===== config.mk =====
export PLATFORM = ihp-sg13g2
export DESIGN_NAME = mem_access_unit_flat
export DESIGN_NICKNAME = d
export VERILOG_FILES = /design/src/rtl/mem_access_unit_if.sv /design/src/rtl/mem_access_unit.sv /design/src/flat_wrapper.sv
export SDC_FILE = /design/constraint.sdc
export NUM_CORES = 1
export LEC_CHECK = 0
export BUFFER_PORTS_ARGS = -buffer_cell sg13g2_buf_2
export CAP_MARGIN = 20
export CORE_ASPECT_RATIO = 1.1
export CORE_MARGIN = 20
export CORE_UTILIZATION = 47
export CTS_BUF_LIST = sg13g2_buf_2 sg13g2_buf_4 sg13g2_buf_8
export DETAILED_ROUTE_END_ITERATION = 8
export PLACE_DENSITY = 0.8
export RECOVER_POWER = 25
export SKIP_LAST_GASP = 1
export SYNTH_ARGS = -nofsm -noshare
export SYNTH_HDL_FRONTEND = slang
export SYNTH_SLANG_ARGS = --single-unit
export TNS_END_PERCENT = 20

===== constraint.sdc =====
create_clock -name clk -period 1 [get_ports clk]
set_input_delay 0.05 -clock clk [delete_from_list [all_inputs] [get_ports clk]]
set_output_delay 0.05 -clock clk [all_outputs]
set_load 0.02 [all_outputs]

===== src/rtl/mem_access_unit_if.sv =====
//======================================================================
// mem_access_unit_if
// Bundles the core-side access handshake and the data-memory request
// bus of mem_access_unit.
// Revision: 1.0 - initial release
//======================================================================
`default_nettype none

interface mem_access_unit_if #(
   parameter int ADDR_WIDTH = 32
);
   logic                  iValid;
   logic                  iMemWrite;
   logic [2:0]            iFunct3;
   logic [ADDR_WIDTH-1:0] iAddr;
   logic [31:0]           iWriteData;
   logic                  oReady;
   logic                  oRespValid;
   logic [31:0]           oReadData;
   logic                  oAddrErr;
   logic                  oTimeout;
   logic                  oMemReq;
   logic                  oMemWE;
   logic [ADDR_WIDTH-1:0] oMemAddr;
   logic [31:0]           oMemWData;
   logic [3:0]            oMemBE;
   logic                  iMemAck;
   logic [31:0]           iMemRData;

   // View taken by the access unit: serves the core, drives the memory bus.
   modport slave (
      input  iValid, iMemWrite, iFunct3, iAddr, iWriteData, iMemAck, iMemRData,
      output oReady, oRespValid, oReadData, oAddrErr, oTimeout,
             oMemReq, oMemWE, oMemAddr, oMemWData, oMemBE
   );

   // View taken by the surroundings: the core and the memory responder.
   modport master (
      output iValid, iMemWrite, iFunct3, iAddr, iWriteData, iMemAck, iMemRData,
      input  oReady, oRespValid, oReadData, oAddrErr, oTimeout,
             oMemReq, oMemWE, oMemAddr, oMemWData, oMemBE
   );
endinterface

`default_nettype wire


===== src/rtl/mem_access_unit.sv =====
//======================================================================
// mem_access_unit
// Load/store initiator: decodes a core access into a word-aligned memory
// request with byte enables, waits for the acknowledge (bounded by
// TIMEOUT), and returns the lane-extracted, extended load result.
// Revision: 1.0 - initial release
//======================================================================
`default_nettype none

module mem_access_unit #(
   parameter int ADDR_WIDTH = 32,
   parameter int TIMEOUT    = 16
) (
   input  wire logic        clk,
   input  wire logic        rst,
   mem_access_unit_if.slave bus
);

   localparam int            CNT_W    = (TIMEOUT < 2) ? 1 : $clog2(TIMEOUT);
   localparam logic [CNT_W-1:0] LAST_WAIT = CNT_W'(TIMEOUT - 1);

   typedef enum logic [1:0] {
      IDLE = 2'd0,
      REQ  = 2'd1,
      DONE = 2'd2
   } state_t;

   state_t                state, state_next;
   logic [CNT_W-1:0]      wait_cnt;
   logic                  is_store;
   logic [2:0]            funct3;
   logic [1:0]            lane;
   logic                  req, we, resp_valid, addr_err, timed_out;
   logic [ADDR_WIDTH-1:0] mem_addr;
   logic [31:0]           wdata, read_data;
   logic [3:0]            be;

   logic                  legal, misaligned, fault, last_wait;
   logic [3:0]            be_new;
   logic [31:0]           wdata_new;
   logic [7:0]            lane_byte;
   logic [15:0]           lane_half;
   logic [31:0]           load_data;

   assign last_wait = (wait_cnt == LAST_WAIT);

   // Decode the incoming access: legality, alignment, byte enables, store lanes.
   always_comb begin
      legal      = 1'b0;
      misaligned = 1'b0;
      be_new     = 4'b0000;
      wdata_new  = '0;
      case (bus.iFunct3)
         3'b000, 3'b001, 3'b010: legal = 1'b1;
         3'b100, 3'b101:         legal = !bus.iMemWrite;
         default:                legal = 1'b0;
      endcase
      case (bus.iFunct3[1:0])
         2'b00: begin
            be_new    = 4'b0001 << bus.iAddr[1:0];
            wdata_new = {4{bus.iWriteData[7:0]}};
         end
         2'b01: begin
            misaligned = bus.iAddr[0];
            be_new     = 4'b0011 << {bus.iAddr[1], 1'b0};
            wdata_new  = {2{bus.iWriteData[15:0]}};
         end
         2'b10: begin
            misaligned = |bus.iAddr[1:0];
            be_new     = 4'b1111;
            wdata_new  = bus.iWriteData;
         end
         default: ;
      endcase
      if (!bus.iMemWrite) wdata_new = '0;
      fault = !legal || misaligned;
   end

   // Pick the addressed lane of the returned word and extend it.
   always_comb begin
      lane_byte = bus.iMemRData[{lane, 3'b000} +: 8];
      lane_half = lane[1] ? bus.iMemRData[31:16] : bus.iMemRData[15:0];
      load_data = '0;
      if (!is_store) begin
         case (funct3)
            3'b000:  load_data = {{24{lane_byte[7]}}, lane_byte};
            3'b001:  load_data = {{16{lane_half[15]}}, lane_half};
            3'b010:  load_data = bus.iMemRData;
            3'b100:  load_data = {24'd0, lane_byte};
            3'b101:  load_data = {16'd0, lane_half};
            default: load_data = '0;
         endcase
      end
   end

   // State register.
   always_ff @(posedge clk) begin
      if (rst) state <= IDLE;
      else     state <= state_next;
   end

   // Next-state: faults skip the memory phase; ack beats the final wait count.
   always_comb begin
      state_next = state;
      case (state)
         IDLE:    if (bus.iValid) state_next = fault ? DONE : REQ;
         REQ:     if (bus.iMemAck || last_wait) state_next = DONE;
         DONE:    state_next = IDLE;
         default: state_next = IDLE;
      endcase
   end

   // Datapath: latch the access, hold the request, build the one-cycle response.
   always_ff @(posedge clk) begin
      if (rst) begin
         wait_cnt   <= '0;
         is_store   <= 1'b0;
         funct3     <= 3'b000;
         lane       <= 2'b00;
         req        <= 1'b0;
         we         <= 1'b0;
         mem_addr   <= '0;
         wdata      <= '0;
         be         <= 4'b0000;
         resp_valid <= 1'b0;
         addr_err   <= 1'b0;
         timed_out  <= 1'b0;
         read_data  <= '0;
      end else begin
         resp_valid <= 1'b0;
         addr_err   <= 1'b0;
         timed_out  <= 1'b0;
         read_data  <= '0;
         case (state)
            IDLE: begin
               if (bus.iValid) begin
                  is_store <= bus.iMemWrite;
                  funct3   <= bus.iFunct3;
                  lane     <= bus.iAddr[1:0];
                  wait_cnt <= '0;
                  if (fault) begin
                     resp_valid <= 1'b1;
                     addr_err   <= 1'b1;
                  end else begin
                     req      <= 1'b1;
                     we       <= bus.iMemWrite;
                     mem_addr <= {bus.iAddr[ADDR_WIDTH-1:2], 2'b00};
                     wdata    <= wdata_new;
                     be       <= be_new;
                  end
               end
            end
            REQ: begin
               if (bus.iMemAck || last_wait) begin
                  req        <= 1'b0;
                  we         <= 1'b0;
                  mem_addr   <= '0;
                  wdata      <= '0;
                  be         <= 4'b0000;
                  resp_valid <= 1'b1;
                  if (bus.iMemAck) read_data <= load_data;
                  else             timed_out <= 1'b1;
               end else begin
                  wait_cnt <= wait_cnt + 1'b1;
               end
            end
            default: ;
         endcase
      end
   end

   assign bus.oReady     = (state == IDLE);
   assign bus.oRespValid = resp_valid;
   assign bus.oReadData  = read_data;
   assign bus.oAddrErr   = addr_err;
   assign bus.oTimeout   = timed_out;
   assign bus.oMemReq    = req;
   assign bus.oMemWE     = we;
   assign bus.oMemAddr   = mem_addr;
   assign bus.oMemWData  = wdata;
   assign bus.oMemBE     = be;

endmodule

`default_nettype wire

===== src/flat_wrapper.sv =====
// flat-port wrapper written by rule: the top's interface ports become plain ports
module mem_access_unit_flat 
#(
   parameter int ADDR_WIDTH = 32,
   parameter int TIMEOUT    = 16
)
  (clk, rst, bus_iValid, bus_iMemWrite, bus_iFunct3, bus_iAddr, bus_iWriteData, bus_iMemAck, bus_iMemRData, bus_oReady, bus_oRespValid, bus_oReadData, bus_oAddrErr, bus_oTimeout, bus_oMemReq, bus_oMemWE, bus_oMemAddr, bus_oMemWData, bus_oMemBE);
  mem_access_unit_if #(.ADDR_WIDTH(ADDR_WIDTH)) bus_i ();
  input  wire logic clk;
  input  wire logic rst;
  input wire logic [$bits(bus_i.iValid)-1:0] bus_iValid;
  input wire logic [$bits(bus_i.iMemWrite)-1:0] bus_iMemWrite;
  input wire logic [$bits(bus_i.iFunct3)-1:0] bus_iFunct3;
  input wire logic [$bits(bus_i.iAddr)-1:0] bus_iAddr;
  input wire logic [$bits(bus_i.iWriteData)-1:0] bus_iWriteData;
  input wire logic [$bits(bus_i.iMemAck)-1:0] bus_iMemAck;
  input wire logic [$bits(bus_i.iMemRData)-1:0] bus_iMemRData;
  output wire logic [$bits(bus_i.oReady)-1:0] bus_oReady;
  output wire logic [$bits(bus_i.oRespValid)-1:0] bus_oRespValid;
  output wire logic [$bits(bus_i.oReadData)-1:0] bus_oReadData;
  output wire logic [$bits(bus_i.oAddrErr)-1:0] bus_oAddrErr;
  output wire logic [$bits(bus_i.oTimeout)-1:0] bus_oTimeout;
  output wire logic [$bits(bus_i.oMemReq)-1:0] bus_oMemReq;
  output wire logic [$bits(bus_i.oMemWE)-1:0] bus_oMemWE;
  output wire logic [$bits(bus_i.oMemAddr)-1:0] bus_oMemAddr;
  output wire logic [$bits(bus_i.oMemWData)-1:0] bus_oMemWData;
  output wire logic [$bits(bus_i.oMemBE)-1:0] bus_oMemBE;
  assign bus_i.iValid = bus_iValid;
  assign bus_i.iMemWrite = bus_iMemWrite;
  assign bus_i.iFunct3 = bus_iFunct3;
  assign bus_i.iAddr = bus_iAddr;
  assign bus_i.iWriteData = bus_iWriteData;
  assign bus_i.iMemAck = bus_iMemAck;
  assign bus_i.iMemRData = bus_iMemRData;
  assign bus_oReady = bus_i.oReady;
  assign bus_oRespValid = bus_i.oRespValid;
  assign bus_oReadData = bus_i.oReadData;
  assign bus_oAddrErr = bus_i.oAddrErr;
  assign bus_oTimeout = bus_i.oTimeout;
  assign bus_oMemReq = bus_i.oMemReq;
  assign bus_oMemWE = bus_i.oMemWE;
  assign bus_oMemAddr = bus_i.oMemAddr;
  assign bus_oMemWData = bus_i.oMemWData;
  assign bus_oMemBE = bus_i.oMemBE;
  mem_access_unit #(.ADDR_WIDTH(ADDR_WIDTH), .TIMEOUT(TIMEOUT)) u_core (.clk(clk), .rst(rst), .bus(bus_i));
endmodule

===== ihp-sg13g2_excerpts/config.mk =====
# Some lines of ihp-sg13g2/config.mk
# A value set with ?= is a default, which the design's own settings replace.
export DONT_USE_CELLS += \
sg13g2_lgcp_1 \
sg13g2_sighold \
sg13g2_slgcp_1 \
sg13g2_dfrbp_2
export MIN_ROUTING_LAYER    ?= Metal2
export MAX_ROUTING_LAYER    ?= Metal5

===== ihp-sg13g2_excerpts/tech.lef =====
# Some lines of ihp-sg13g2/lef/sg13g2_tech.lef
LAYER Metal1
  TYPE ROUTING ;
  DIRECTION HORIZONTAL ;
  PITCH 0.42 ;
  WIDTH 0.16 ;
END Metal1
LAYER Metal2
  TYPE ROUTING ;
  DIRECTION VERTICAL ;
  PITCH 0.48 ;
  WIDTH 0.20 ;
END Metal2
LAYER Metal3
  TYPE ROUTING ;
  DIRECTION HORIZONTAL ;
  PITCH 0.42 ;
  WIDTH 0.20 ;
END Metal3
LAYER Metal4
  TYPE ROUTING ;
  DIRECTION VERTICAL ;
  PITCH 0.48 ;
  WIDTH 0.20 ;
END Metal4
LAYER Metal5
  TYPE ROUTING ;
  DIRECTION HORIZONTAL ;
  PITCH 0.42 ;
  WIDTH 0.20 ;
END Metal5
# Some lines of ihp-sg13g2/lef/sg13g2_stdcell.lef
SITE CoreSite
  CLASS CORE ;
  SIZE 0.48 BY 3.78 ;
END CoreSite

===== ihp-sg13g2_excerpts/setRC.tcl =====
# Some lines of ihp-sg13g2/setRC.tcl
# Resistance in kohm and capacitance in pF, per um of wire. Final timing uses extracted values instead.
set_layer_rc -layer Metal2 -resistance 2.53519E-03 -capacitance 1.69121E-04
set_layer_rc -layer Metal3 -resistance 1.54329E-03 -capacitance 1.82832E-04
set_layer_rc -layer Metal4 -resistance 6.31424E-04 -capacitance 1.66454E-04
set_layer_rc -layer Metal5 -resistance 6.84051E-04 -capacitance 8.57431E-05
set_wire_rc -signal -resistance 2.07259E-03 -capacitance 1.73072E-04
set_wire_rc -clock -resistance 2.48603E-03 -capacitance 1.44812E-04

===== ihp-sg13g2_excerpts/cells.lib =====
/* Excerpt of the cell library that the flow read, with its values unchanged. It holds, for a
   selection of cell families, the type with the most instances after synthesis of the first run.
   Some cells of the worst setup path after synthesis of the first run are included. Some of that
   path's arcs have their delay table, with only the index points near the path's slews and loads.
   The other tables are samples, cut to their first index points. Other cells, attributes and tables
   are omitted. */
/* ihp-sg13g2/lib/sg13g2_stdcell_typ_1p20V_25C.lib */
library (sg13g2_stdcell_typ_1p20V_25C) {
  delay_model : table_lookup;
  capacitive_load_unit (1,pf);
  leakage_power_unit : "1pW";
  time_unit : "1ns";
  voltage_unit : "1V";
  nom_temperature : 25;
  nom_voltage : 1.2;
  operating_conditions (sg13g2_stdcell_typ_1p20V_25C) {
    process : 1;
    temperature : 25;
    voltage : 1.2;
  }
  power_lut_template (POWER_7x7ds1) {
    variable_1 : input_transition_time;
    variable_2 : total_output_net_capacitance;
  }
  lu_table_template (TIMING_DELAY_7x7ds1) {
    variable_1 : input_net_transition;
    variable_2 : total_output_net_capacitance;
  }
  power_lut_template (passive_POWER_7x1ds1) {
    variable_1 : input_transition_time;
  }
  cell (sg13g2_a21oi_1) {
    area : 9.072;
    cell_leakage_power : 114.477;
    pin (Y) {
      direction : "output";
      function : "!((A1*A2)+B1)";
      max_capacitance : 0.3;
      internal_power () {
        related_pin : "B1";
        rise_power (POWER_7x7ds1) {
          index_1 ("0.0186, 0.0966");
          index_2 ("0.001, 0.0234, 0.039");
          values ( \
            "0.00220478, 0.00264468, 0.0026041", \
            "0.00214634, 0.00240001, 0.00244723" \
          );
        }
      }
    }
    pin (A1) {
      direction : "input";
      capacitance : 0.00301392;
    }
    pin (A2) {
      direction : "input";
      capacitance : 0.00304949;
    }
    pin (B1) {
      direction : "input";
      capacitance : 0.00287829;
    }
  }
  cell (sg13g2_and2_1) {
    area : 9.072;
    pin (X) {
      direction : "output";
      function : "(A*B)";
      max_capacitance : 0.3;
      timing () {
        related_pin : "B";
        timing_sense : positive_unate;
        timing_type : combinational;
        cell_rise (TIMING_DELAY_7x7ds1) {
          index_1 ("0.0186, 0.0966, 0.174");
          index_2 ("0.001, 0.0234");
          values ( \
            "0.0708644, 0.139707", \
            "0.101782, 0.171414", \
            "0.12286, 0.19369" \
          );
        }
      }
    }
    pin (A) {
      direction : "input";
      capacitance : 0.00254256;
    }
    pin (B) {
      direction : "input";
      capacitance : 0.00253612;
    }
  }
  cell (sg13g2_buf_8) {
    area : 23.5872;
    pin (X) {
      direction : "output";
      function : "A";
      max_capacitance : 2.4;
      timing () {
        related_pin : "A";
        timing_sense : positive_unate;
        timing_type : combinational;
        cell_rise (TIMING_DELAY_7x7ds1) {
          index_1 ("0.174, 0.3294, 0.6408");
          index_2 ("0.001, 0.1872");
          values ( \
            "0.118276, 0.194256", \
            "0.153844, 0.234287", \
            "0.202884, 0.292883" \
          );
        }
      }
    }
    pin (A) {
      direction : "input";
      capacitance : 0.00856578;
    }
  }
  cell (sg13g2_dfrbpq_1) {
    area : 48.9888;
    cell_leakage_power : 510.516;
    pin (Q) {
      direction : "output";
      function : "IQ";
      max_capacitance : 0.3;
      timing () {
        related_pin : "CLK";
        timing_sense : non_unate;
        timing_type : rising_edge;
        cell_fall (TIMING_DELAY_7x7ds1) {
          index_1 ("0.0186, 0.0966, 0.174");
          index_2 ("0.001, 0.0234, 0.039");
          values ( \
            "0.154285, 0.209118, 0.243731", \
            "0.191894, 0.246853, 0.281603", \
            "0.217177, 0.272107, 0.306819" \
          );
        }
      }
    }
    pin (CLK) {
      direction : "input";
      capacitance : 0.00276968;
      internal_power () {
        rise_power (passive_POWER_7x1ds1) {
          index_1 ("0.0186, 0.0966");
          values ( \
            "0.0110468, 0.0106605" \
          );
        }
      }
    }
    pin (D) {
      direction : "input";
      capacitance : 0.00141962;
    }
    pin (RESET_B) {
      direction : "input";
      capacitance : 0.00508666;
    }
    ff (IQ,IQN) {
      clear : "RESET_B'";
      clocked_on : "CLK";
      next_state : "D";
    }
  }
  cell (sg13g2_nand2_1) {
    area : 7.2576;
    cell_leakage_power : 81.2456;
    pin (Y) {
      direction : "output";
      function : "!(A*B)";
      max_capacitance : 0.3;
    }
    pin (A) {
      direction : "input";
      capacitance : 0.00288593;
    }
    pin (B) {
      direction : "input";
      capacitance : 0.00297812;
    }
  }
  cell (sg13g2_nand2b_1) {
    area : 9.072;
    pin (Y) {
      direction : "output";
      function : "!(!A_N*B)";
      max_capacitance : 0.3;
      timing () {
        related_pin : "B";
        timing_sense : negative_unate;
        timing_type : combinational;
        cell_fall (TIMING_DELAY_7x7ds1) {
          index_1 ("0.0186, 0.0966");
          index_2 ("0.001, 0.0234");
          values ( \
            "0.0378554, 0.132506", \
            "0.0611691, 0.167966" \
          );
        }
      }
    }
    pin (A_N) {
      direction : "input";
      capacitance : 0.00224218;
    }
    pin (B) {
      direction : "input";
      capacitance : 0.00302537;
    }
  }
  cell (sg13g2_nor2b_2) {
    area : 12.7008;
    pin (Y) {
      direction : "output";
      function : "!(A+!B_N)";
      max_capacitance : 0.6;
      timing () {
        related_pin : "A";
        timing_sense : negative_unate;
        timing_type : combinational;
        cell_rise (TIMING_DELAY_7x7ds1) {
          index_1 ("0.0186, 0.0966, 0.174");
          index_2 ("0.001, 0.0468");
          values ( \
            "0.0307219, 0.166918", \
            "0.0513053, 0.202243", \
            "0.0617032, 0.235822" \
          );
        }
      }
    }
    pin (A) {
      direction : "input";
      capacitance : 0.00567165;
    }
    pin (B_N) {
      direction : "input";
      capacitance : 0.00268047;
    }
  }
  cell (sg13g2_o21ai_1) {
    area : 9.072;
    cell_leakage_power : 126.64;
    pin (Y) {
      direction : "output";
      function : "!((A1+A2)*B1)";
      max_capacitance : 0.3;
    }
    pin (A1) {
      direction : "input";
      capacitance : 0.00337155;
    }
    pin (A2) {
      direction : "input";
      capacitance : 0.0033406;
    }
    pin (B1) {
      direction : "input";
      capacitance : 0.00320963;
    }
  }
}

* Cells and area after synthesis of the first run, for the excerpt's cell types
Cells by type:
- dfrbpq_1 | count 115, area 5633.7 µm²
- a21oi_1 | count 56, area 508.0 µm²
- nand2_1 | count 43, area 312.1 µm²
- o21ai_1 | count 37, area 335.7 µm²
- and2_1 | count 36, area 326.6 µm²
- nand2b_1 | count 22, area 199.6 µm²
- buf_8 | count 12, area 283.0 µm²
- nor2b_2 | count 1, area 12.7 µm²
- other types (26) | count 246, area 2553.8 µm²
- all cells | count 568, area 10165.2 µm²

* Cell delays on the worst setup path before layout of the first run
Ideal clock, no wire load.
Launch: kind reg-to-reg, launch clock arrival 0.0000 ns
Arcs:
- dfrbpq_1 | pins CLK -> Q, transitions rise -> fall, input transition 0.0000 ns, fanout 1, load 0.0026 pF, arc delay 0.1492 ns, arrival at the output 0.1492 ns
- buf_2 | pins A -> X, transitions fall -> fall, input transition 0.0190 ns, fanout 8, load 0.0276 pF, arc delay 0.0970 ns, arrival at the output 0.2461 ns
- nor2b_2 | pins A -> Y, transitions fall -> rise, input transition 0.0542 ns, fanout 4, load 0.0117 pF, arc delay 0.0735 ns, arrival at the output 0.3196 ns
- nand2b_1 | pins B -> Y, transitions rise -> fall, input transition 0.0713 ns, fanout 1, load 0.0026 pF, arc delay 0.0608 ns, arrival at the output 0.3804 ns
- buf_2 | pins A -> X, transitions fall -> fall, input transition 0.0356 ns, fanout 9, load 0.0283 pF, arc delay 0.1058 ns, arrival at the output 0.4862 ns
- nor3_2 | pins C -> Y, transitions fall -> rise, input transition 0.0555 ns, fanout 5, load 0.0313 pF, arc delay 0.1963 ns, arrival at the output 0.6825 ns
- buf_8 | pins A -> X, transitions rise -> rise, input transition 0.2297 ns, fanout 10, load 0.0260 pF, arc delay 0.1414 ns, arrival at the output 0.8240 ns
- and2_1 | pins B -> X, transitions rise -> rise, input transition 0.0362 ns, fanout 1, load 0.0027 pF, arc delay 0.0830 ns, arrival at the output 0.9070 ns
- a21o_1 | pins B1 -> X, transitions rise -> rise, input transition 0.0257 ns, fanout 1, load 0.0014 pF, arc delay 0.0572 ns, arrival at the output 0.9642 ns
End of the path: data arrival time 0.9642 ns, required time 0.8830 ns, slack -0.0812 ns

==> flow_summary.json, run 1 <==
{
  "drive_above_1_share": 0.264,
  "max_slew_margin": 0.865,
  "fin_cells": 1073,
  "period_share": 1.12,
  "crit_type": "reg2reg",
  "port_buffers": 207,
  "multi_input_area_um2": 3880,
  "diodes": 0,
  "yosysTopAreaCellShare": 0.554,
  "worst-path-max-fanout": 6,
  "insertion_delay_ns": 0.30,
  "yosysWarningCount": 1,
  "htreeDepth": 5,
  "power_frac_comb": 0.105,
  "p_per_area_nw_per_um2": 841,
  "vias": 5752,
  "io_pins": 210,
  "place_hpwl_um": 20100,
  "timing.fmax_mhz": 895,
  "switchingPower_uw": 2430,
  "vdd_drop_max_mv": 14.6,
  "ff_latch_area_um2": 5640,
  "route.metal3.wl_um": 11900,
  "finalNetCount": 1166,
  "place_congestion": 0.611,
  "wl_metal4_um": 959,
  "drv_cap": 0,
  "dr.pass1.iters": 4,
  "worstMarginPinSlew_ns": 0.340,
  "fillers": 895,
  "ys.flop_type": "dfrbpq_1",
  "wl_per_cell_um": 26.4,
  "finClkSkew_ns": 0.00983,
  "grt_first_pass_wirelength_um": 42000,
  "avgSynthCellArea_um2": 17.9,
  "ant_nets": 0,
  "dp_cells": 936,
  "drt_iter0_drc": 335,
  "clkTransAtPathRegs_ns": 0.02,
  "fin_area_um2": 15700,
  "grt_antenna_before_repair": 0,
  "yosysUniqueCellTypes": 34,
  "grt_pass1_vias": 5824,
  "cts_buffer_depth": 3,
  "fin_util": 0.743,
  "final.setup.tns_ns": -6.96,
  "yosys_register_bits": 115,
  "cp_data_arrival_time_ns": 1.29,
  "grt.total_usage": 0.107,
  "postSynthCellCount": 568,
  "finalMaxSlewViolations": 0,
  "drv_fanout": 1,
  "viasPerCell": 5.36,
  "synth_most_common_cell": "dfrbpq_1",
  "crit_path_start_kind": "flip-flop",
  "final.min_clock_period_ns": 1.12,
  "place_worst_setup_slack_ns": -0.159,
  "r2r_slack_ns": -0.12,
  "status": "complete, but fails checks",
  "finalHoldViolCount": 0,
  "yosysSeqAreaShare": 0.554,
  "yosysTopAreaCell": "dfrbpq_1",
  "cts_root_buffer": "buf_8",
  "grt_setup_unrepaired": "yes",
  "synth_area_leaders": "dfrbpq_1 55%, a21oi_1 5.0%, a21o_1 4.6%, o21ai_1 3.3%, and2_1 3.2%",
  "grt_max_degree": 17,
  "initial_core_util": 0.481,
  "clkPwrFrac": 0.400,
  "p_leak_uw": 0.477,
  "drc_errors": 0,
  "cts_buffers": 49,
  "min_path_type": "in2reg",
  "cts_tree": "done",
  "placed_area_um2": 13200,
  "wl_metal2_um": 15500,
  "setup_viol": 93,
  "wirelength_um": 28300,
  "dieArea_um2": 35000,
  "cts_sinks": 115,
  "required_ns": 1.17,
  "setup_slack_ns": -0.118,
  "taps": 0,
  "power_frac_seq": 0.495,
  "grt-ovfl-total": 0,
  "synthesis.area_um2": 10200,
  "core_um2": 21100,
  "fp-row-count": 40,
  "violations": "fanout limit, setup timing",
  "endpoint_kind": "flip-flop",
  "swShare": 0.185,
  "area.growth.synth_to_final_pct": 54.3,
  "ys_top_cells_by_count": "115 x dfrbpq_1, 56 x a21oi_1, 43 x nand2_1",
  "dieWidth_um": 180,
  "internal-power_uw": 10800,
  "die_h_um": 194
}
-- registers in the layout, summed over array words and instances, names as in the netlist --
| name | count |
|---|---|
| u_core.bus.oMemAddr | 30 |
| u_core.state | 2 |
| u_core.bus.oAddrErr | 1 |
| u_core.bus.oMemWE | 1 |
| u_core.bus.oRespValid | 1 |
| u_core.wait_cnt | 4 |
| u_core.bus.oTimeout | 1 |
| u_core.bus.oMemReq | 1 |
| u_core.lane | 2 |
| u_core.bus.oMemWData | 32 |
| u_core.is_store | 1 |
| u_core.funct3 | 3 |
| u_core.bus.oMemBE | 4 |
| u_core.bus.oReadData | 32 |
-- placed cells by master (no fill, tap or decap), types with 9 or more instances in the layout --
cell           netlist  final
dfrbpq_1           115    114
nor2b_1             13     13
o21ai_1             37     37
nand2b_1            22     22
nand3b_1            10     10
inv_1                8     21
nor3_1              23     19
buf_2               11    197
buf_8               12     62
nor2_1              36     35
nand2_1             43     43
a22oi_1             24     24
nand3_1             13     13
a21oi_1             56     56
a21o_1              37     37
a221oi_1             9      9
dlygate4sd3_1        0     71
and2_1              36     36
tiehi                1    115
nand4_1              9      9
buf_1               23     91
-- critical path: stages, from the launching register on --
cell	delay, ns
dfrbpq_1	0.18
nand4_1	0.16
a21o_1	0.17
a21oi_2	0.11
nor2_2	0.12
buf_2	0.12
a21o_1	0.13
-- path summary, 6_finish.rpt --
path,from,endpoint,cells after the start
max,u_core.wait_cnt[1]$_SDFFE_PP0P_,u_core.bus.oMemAddr[22]$_SDFFE_PP0P_,6
min,bus_iMemRData[23],u_core.bus.oReadData[7]$_SDFF_PP0_,3
max reg2reg,u_core.wait_cnt[1]$_SDFFE_PP0P_,u_core.bus.oMemAddr[22]$_SDFFE_PP0P_,6
min reg2reg,u_core.bus.oMemWData[23]$_SDFFE_PP0P_,u_core.bus.oMemWData[23]$_SDFFE_PP0P_,2
-- layout make-up --
type / instances / area share
Tie cell: 117 / 0.0541
Multi-Input combinational cell: 391 / 0.247
Timing Repair Buffer: 379 / 0.258
Inverter: 9 / 0.00324
Clock inverter: 13 / 0.00451
Clock buffer: 49 / 0.0737
Sequential cell: 115 / 0.359
-- logic make-up (layout without fill, tap and decap cells) --
family	Yosys count	after routing	synth area share
AOI/OAI and AO/OA	164	164	0.169
xor gates and xnor gates	2	2	0.00286
buffers and inverters	60	450	0.0662
DFF	115	115	0.554
muxes	8	8	0.0162
other	2	117	0.00143
and+or+nand+nor	217	217	0.190
-- per-layer routing --
layer | global-route usage | vias up | share of wire
Metal5 | 0 | - | 0
Metal1 | - | 2957 | -
Metal4 | 0 | 0 | 0.034
Metal2 | 0.287 | 2637 | 0.55
Metal3 | 0.160 | 158 | 0.42
-- power by group through the flow --
stage | sequential, uW | combinational, uW | clock [uW]
after floorplan | 6640 | 599 | 0
after global placement | 6570 | 1120 | 0
after detailed placement | 6570 | 1140 | 0
after CTS | 6530 | 1330 | 5320
after global routing | 6540 | 1490 | 5560
final | 6530 | 1380 | 5280
-- stage by stage --
step / total power (uW) / hold slack [ns]
after floorplan: 7240 / 0.111
after global placement: 7690 / 0.221
after detailed placement: 7710 / 0.225
after CTS: 13200 / 0.000417
after global routing: 13600 / 0.00979
final: 13200 / 0.0177
-- repair_timing --
action / 4_1_cts / 5_1_grt
pin swaps: 4 / 5
gates resized for setup: 7 / 5
hold endpoints to repair: 70 / 1
hold buffers: 70 / 1
setup buffers: 3 / 2
setup endpoints to repair: 95 / 110
Power figures use the tool's default switching activity.
==> run 2: changes to the inputs <==
RECOVER_POWER = unset   (was 25)
==> flow_summary.json, run 2 (synthesis results as in run 1) <==
{
  "drive_above_1_share": 0.289,
  "area.growth.synth_to_final_pct": 54.8,
  "die_h_um": 194,
  "switchingPower_uw": 2430,
  "wl_per_cell_um": 26.4,
  "clkTransAtPathRegs_ns": 0.02,
  "taps": 0,
  "vias": 5755,
  "power_frac_comb": 0.105,
  "final_common_cell": "buf_2",
  "viasPerCell": 5.36,
  "setup_slack_ns": -0.123,
  "initial_core_util": 0.481,
  "period_share": 1.12,
  "finClkSkew_ns": 0.00749,
  "crit_family": "compound AO/OA/AOI/OAI gates",
  "finalHoldViolCount": 0,
  "worstRegToRegCells": 6,
  "grt_setup_unrepaired": "yes",
  "insertion_delay_ns": 0.29,
  "critPathBufInv": 1,
  "final.min_clock_period_ns": 1.12,
  "htreeDepth": 5,
  "fp-row-count": 40,
  "worst-path-max-fanout": 6,
  "crit_type": "reg2reg",
  "finalNetCount": 1166,
  "internal-power_uw": 10800,
  "grt-ovfl-total": 0,
  "p_per_area_nw_per_um2": 838,
  "most-common-layout-cells": "224 x buf_2, 115 x tiehi, 114 x dfrbpq_1",
  "required_ns": 1.17,
  "wirelength_um": 28400,
  "timing.fmax_mhz": 891,
  "cts_buffers": 49,
  "p_leak_uw": 0.479,
  "drv_cap": 0,
  "multi_input_area_um2": 3880,
  "place_congestion": 0.611,
  "drv_fanout": 1,
  "clkPwrFrac": 0.400,
  "drt_iter0_drc": 348,
  "violations": "fanout limit, setup timing",
  "rr_startpoint": "u_core.wait_cnt[1]$_SDFFE_PP0P_",
  "setup.worst_path.end": "u_core.bus.oMemAddr[22]$_SDFFE_PP0P_",
  "grt_pass1_vias": 5824,
  "cts_tree": "done",
  "dieArea_um2": 35000,
  "power_frac_seq": 0.495,
  "cts_sinks": 115,
  "swShare": 0.184,
  "r2r_slack_ns": -0.12,
  "crit_path_start_kind": "flip-flop",
  "io_pins": 210,
  "worstMarginPinSlew_ns": 0.345,
  "drc_errors": 0,
  "placed_area_um2": 13200,
  "ff_latch_area_um2": 5640,
  "crit_chain": "nand4_1, a21o_1, a21oi_2, nor2_2, buf_2, a21o_1",
  "holdWs_ns": 0.0158,
  "cts_root_buffer": "buf_8",
  "grt_antenna_before_repair": 0,
  "place_hpwl_um": 20100,
  "cp-startpoint": "u_core.wait_cnt[1]$_SDFFE_PP0P_",
  "critPathMostFrequentCell": "a21o_1",
  "fillers": 876,
  "setup_viol": 93,
  "diodes": 0,
  "core_um2": 21100,
  "grt_first_pass_wirelength_um": 42000,
  "status": "complete, but fails checks",
  "worst_path_max_delay_cell": "dfrbpq_1",
  "regToRegEndpoint": "u_core.bus.oMemAddr[22]$_SDFFE_PP0P_",
  "cts_buffer_depth": 3,
  "grt_max_degree": 17,
  "cp_data_arrival_time_ns": 1.29,
  "vdd_drop_max_mv": 14.8,
  "fin_area_um2": 15700,
  "finalMaxSlewViolations": 0,
  "dieWidth_um": 180,
  "port_buffers": 207,
  "cp_num_cells": 6,
  "grt.total_usage": 0.107,
  "endpoint_kind": "flip-flop",
  "ant_nets": 0,
  "dr.pass1.iters": 4,
  "max_slew_margin": 0.862,
  "min_path_type": "in2reg",
  "max_stage_delay_ns": 0.18
}
-- run 2: layout make-up --
type,count,area share
Clock buffer,49,0.0735
Clock inverter,13,0.00450
Tie cell,117,0.0540
Sequential cell,115,0.358
Inverter,9,0.00323
Timing Repair Buffer,379,0.260
Multi-Input combinational cell,391,0.246
-- run 2: timing repair --
item                                    CTS  global route
endpoints found under the setup margin   95           110
pin swaps                                 4             5
setup buffers                             3             2
hold endpoints to repair                 70             1
hold buffers                             70             1
resized for setup                         7             5
-- run 2: through the flow --
step | std cells | setup WS [ns] | power [uW] | utilization | TNS, ns
finish | 1073 | -0.123 | 13200 | 0.745 | -7.03
global placement | 936 | -0.0978 | 7690 | 0.627 | -5.47
global route | 1073 | -0.196 | 13600 | 0.745 | -15.29
floorplan | 683 | -0.0756 | 7240 | - | -2.98
CTS | 1070 | -0.110 | 13200 | 0.742 | -6.61
detailed placement | 936 | -0.159 | 7710 | 0.627 | -8.79
-- run 2: power by group through the flow --
stage	Combinational (uW)	Clock [uW]	Sequential (uW)
2_1_floorplan	599	0	6640
3_3_place_gp	1120	0	6570
3_5_place_dp	1140	0	6570
4_1_cts	1330	5320	6530
5_1_grt	1490	5560	6540
6_report	1380	5280	6530
-- run 2: how the worst min path moves through the flow --
stage,start,to,slack [ns],depth (start not counted)
6_report,bus_iMemRData[23],u_core.bus.oReadData[7]$_SDFF_PP0_,0.02,3
5_1_grt,bus_iWriteData[8],u_core.bus.oMemWData[8]$_SDFFE_PP0P_,0.01,3
4_1_cts,bus_iAddr[15],u_core.bus.oMemAddr[15]$_SDFFE_PP0P_,0.0004,3
3_5_place_dp,bus_iMemRData[4],u_core.bus.oReadData[4]$_SDFF_PP0_,0.22,3
3_3_place_gp,bus_iMemRData[3],u_core.bus.oReadData[3]$_SDFF_PP0_,0.22,3
2_1_floorplan,bus_iMemAck,u_core.bus.oTimeout$_SDFF_PP0_,0.11,1
-- run 2: worst reg2reg max path, stage delays in order, from the launching register on --
cell and delay [ns]:
dfrbpq_1 0.18, nand4_1 0.16, a21o_1 0.17, a21oi_2 0.11
nor2_2 0.13, buf_2 0.13, a21o_1 0.13
-- run 2: layer usage --
layer | up-vias | GRT usage | wire [um]
Metal1 | 2959 | - | -
Metal2 | 2636 | 0.287 | 15400
Metal3 | 160 | 0.160 | 11900
Metal4 | 0 | 0 | 1030
Metal5 | - | 0 | 0
==> run 3: changes to the inputs <==
BUFFER_PORTS_ARGS = -buffer_cell sg13g2_buf_1   (was -buffer_cell sg13g2_buf_2)
==> flow_summary.json, run 3 (synthesis results as in run 1) <==
{
  "cts_tree": "done",
  "wl_metal2_um": 16300,
  "fin_area_um2": 16000,
  "die_h_um": 194,
  "ff_latch_area_um2": 5640,
  "fin_cells": 1091,
  "place_congestion": 0.618,
  "drv_fanout": 1,
  "timing.fmax_mhz": 828,
  "grt_first_pass_wirelength_um": 44700,
  "min-delay-start": "bus_iWriteData[7]",
  "core_um2": 21100,
  "dieWidth_um": 180,
  "rr_startpoint": "u_core.wait_cnt[1]$_SDFFE_PP0P_",
  "period_share": 1.21,
  "status": "complete, but fails checks",
  "vias": 6102,
  "finClkSkew_ns": 0.00610,
  "cts_buffer_depth": 3,
  "taps": 0,
  "wl_per_cell_um": 27.9,
  "p_per_area_nw_per_um2": 837,
  "cp_data_arrival_time_ns": 1.38,
  "htreeDepth": 5,
  "worstMarginPinSlew_ns": 0.343,
  "crit_path_start_kind": "flip-flop",
  "multi_input_area_um2": 3890,
  "fin_util": 0.756,
  "setup_viol": 100,
  "required_ns": 1.17,
  "min_path_type": "in2reg",
  "viasPerCell": 5.59,
  "fillers": 847,
  "fp-row-count": 40,
  "wl_metal4_um": 1860,
  "max_slew_margin": 0.863,
  "r2r_slack_ns": -0.21,
  "violations": "fanout limit, setup timing",
  "placed_area_um2": 13000,
  "diodes": 0,
  "finalHoldViolCount": 0,
  "most-common-layout-cells": "277 x buf_1, 115 x tiehi, 114 x dfrbpq_1",
  "cp-startpoint": "u_core.wait_cnt[1]$_SDFFE_PP0P_",
  "grt_setup_unrepaired": "yes",
  "ant_nets": 0,
  "drc_errors": 0,
  "cts_root_buffer": "buf_8",
  "worst-path-max-fanout": 6,
  "drv_cap": 0,
  "area.growth.synth_to_final_pct": 57.0,
  "drt_iter0_drc": 474,
  "grt_antenna_before_repair": 0,
  "grt-ovfl-total": 0,
  "finalMaxSlewViolations": 0,
  "clkTransAtPathRegs_ns": 0.02,
  "crit_type": "reg2reg",
  "wirelength_um": 30400,
  "cts_buffers": 49,
  "final.min_clock_period_ns": 1.21,
  "finalNetCount": 1184,
  "insertion_delay_ns": 0.30,
  "grt_pass1_vias": 6143,
  "place_hpwl_um": 20400,
  "dieArea_um2": 35000,
  "final_common_cell": "buf_1",
  "setup_slack_ns": -0.208,
  "io_pins": 210,
  "p_leak_uw": 0.470,
  "drive_above_1_share": 0.110,
  "vdd_drop_max_mv": 19.8,
  "dr.pass1.iters": 5,
  "initial_core_util": 0.481,
  "port_buffers": 207,
  "endpoint_kind": "flip-flop",
  "dp_cells": 943,
  "cts_sinks": 115,
  "grt.total_usage": 0.114,
  "grt_max_degree": 17,
  "route.metal3.wl_um": 12300
}
[run 3: changes by cell type in the layout (fill, tap and decap cells not counted), moves of 2 or more]
cell	delta
buf_2	-210
buf_8	+5
buf_4	+2
buf_16	+10
dlygate4sd3_1	-2
buf_1	+213
[run 3: where the power goes]
part | total (uW) | switching, uW | internal, uW
logic | 1500 | 755 | 745
registers | 6530 | 68.9 | 6460
clock network | 5320 | 1710 | 3610
total | 13400 | 2530 | 10800
[run 3: per-stage QoR]
stage	hold slack (ns)	total power (uW)	TNS (ns)	setup slack [ns]
floorplan	0.111	7240	-2.98	-0.0756
global placement	0.223	7660	-11.54	-0.154
detailed placement	0.222	7690	-15.54	-0.370
CTS	0.00138	13200	-11.28	-0.172
global route	0.00882	13800	-17.78	-0.268
finish	0.0191	13400	-11.48	-0.208
[run 3: what timing repair did]
action	in CTS	in global routing
endpoints found under the hold margin	69	0
gates resized for setup	21	22
setup endpoints to repair	107	112
hold buffers	69	0
setup buffers	8	9
pin swaps	19	13
[run 3: worst paths after layout]
kind / endpoint / depth (start not counted)
setup / recovery: u_core.bus.oMemAddr[27]$_SDFFE_PP0P_ / 8
hold / removal: u_core.bus.oMemWData[7]$_SDFFE_PP0P_ / 3
setup reg to reg: u_core.bus.oMemAddr[27]$_SDFFE_PP0P_ / 8
hold reg to reg: u_core.bus.oMemBE[0]$_SDFFE_PP0P_ / 2
[run 3: layout make-up]
class | instances | share of cell area
inverters | 9 | 0.00318
tie cells | 117 | 0.0532
clock inverters | 13 | 0.00443
clock buffers | 49 | 0.0724
flip-flops and latches | 115 | 0.353
multi-input cells | 391 | 0.244
repair buffers | 397 | 0.270
[run 3: worst max-delay path, stage by stage, from the launching register on]
cell and delay, ns:
dfrbpq_1 0.18, nand4_1 0.15, a21o_1 0.16, a21oi_2 0.12, buf_8 0.12, nor2_2 0.06, buf_8 0.11, buf_8 0.08
a21o_1 0.11
[run 3: per-layer routing]
| layer | global-route usage | part of all wire | vias up |
|---|---|---|---|
| Metal1 | - | - | 2995 |
| Metal2 | 0.311 | 0.54 | 2819 |
| Metal3 | 0.161 | 0.40 | 284 |
| Metal4 | 0.00705 | 0.061 | 4 |
| Metal5 | 0 | 0.00039 | - |
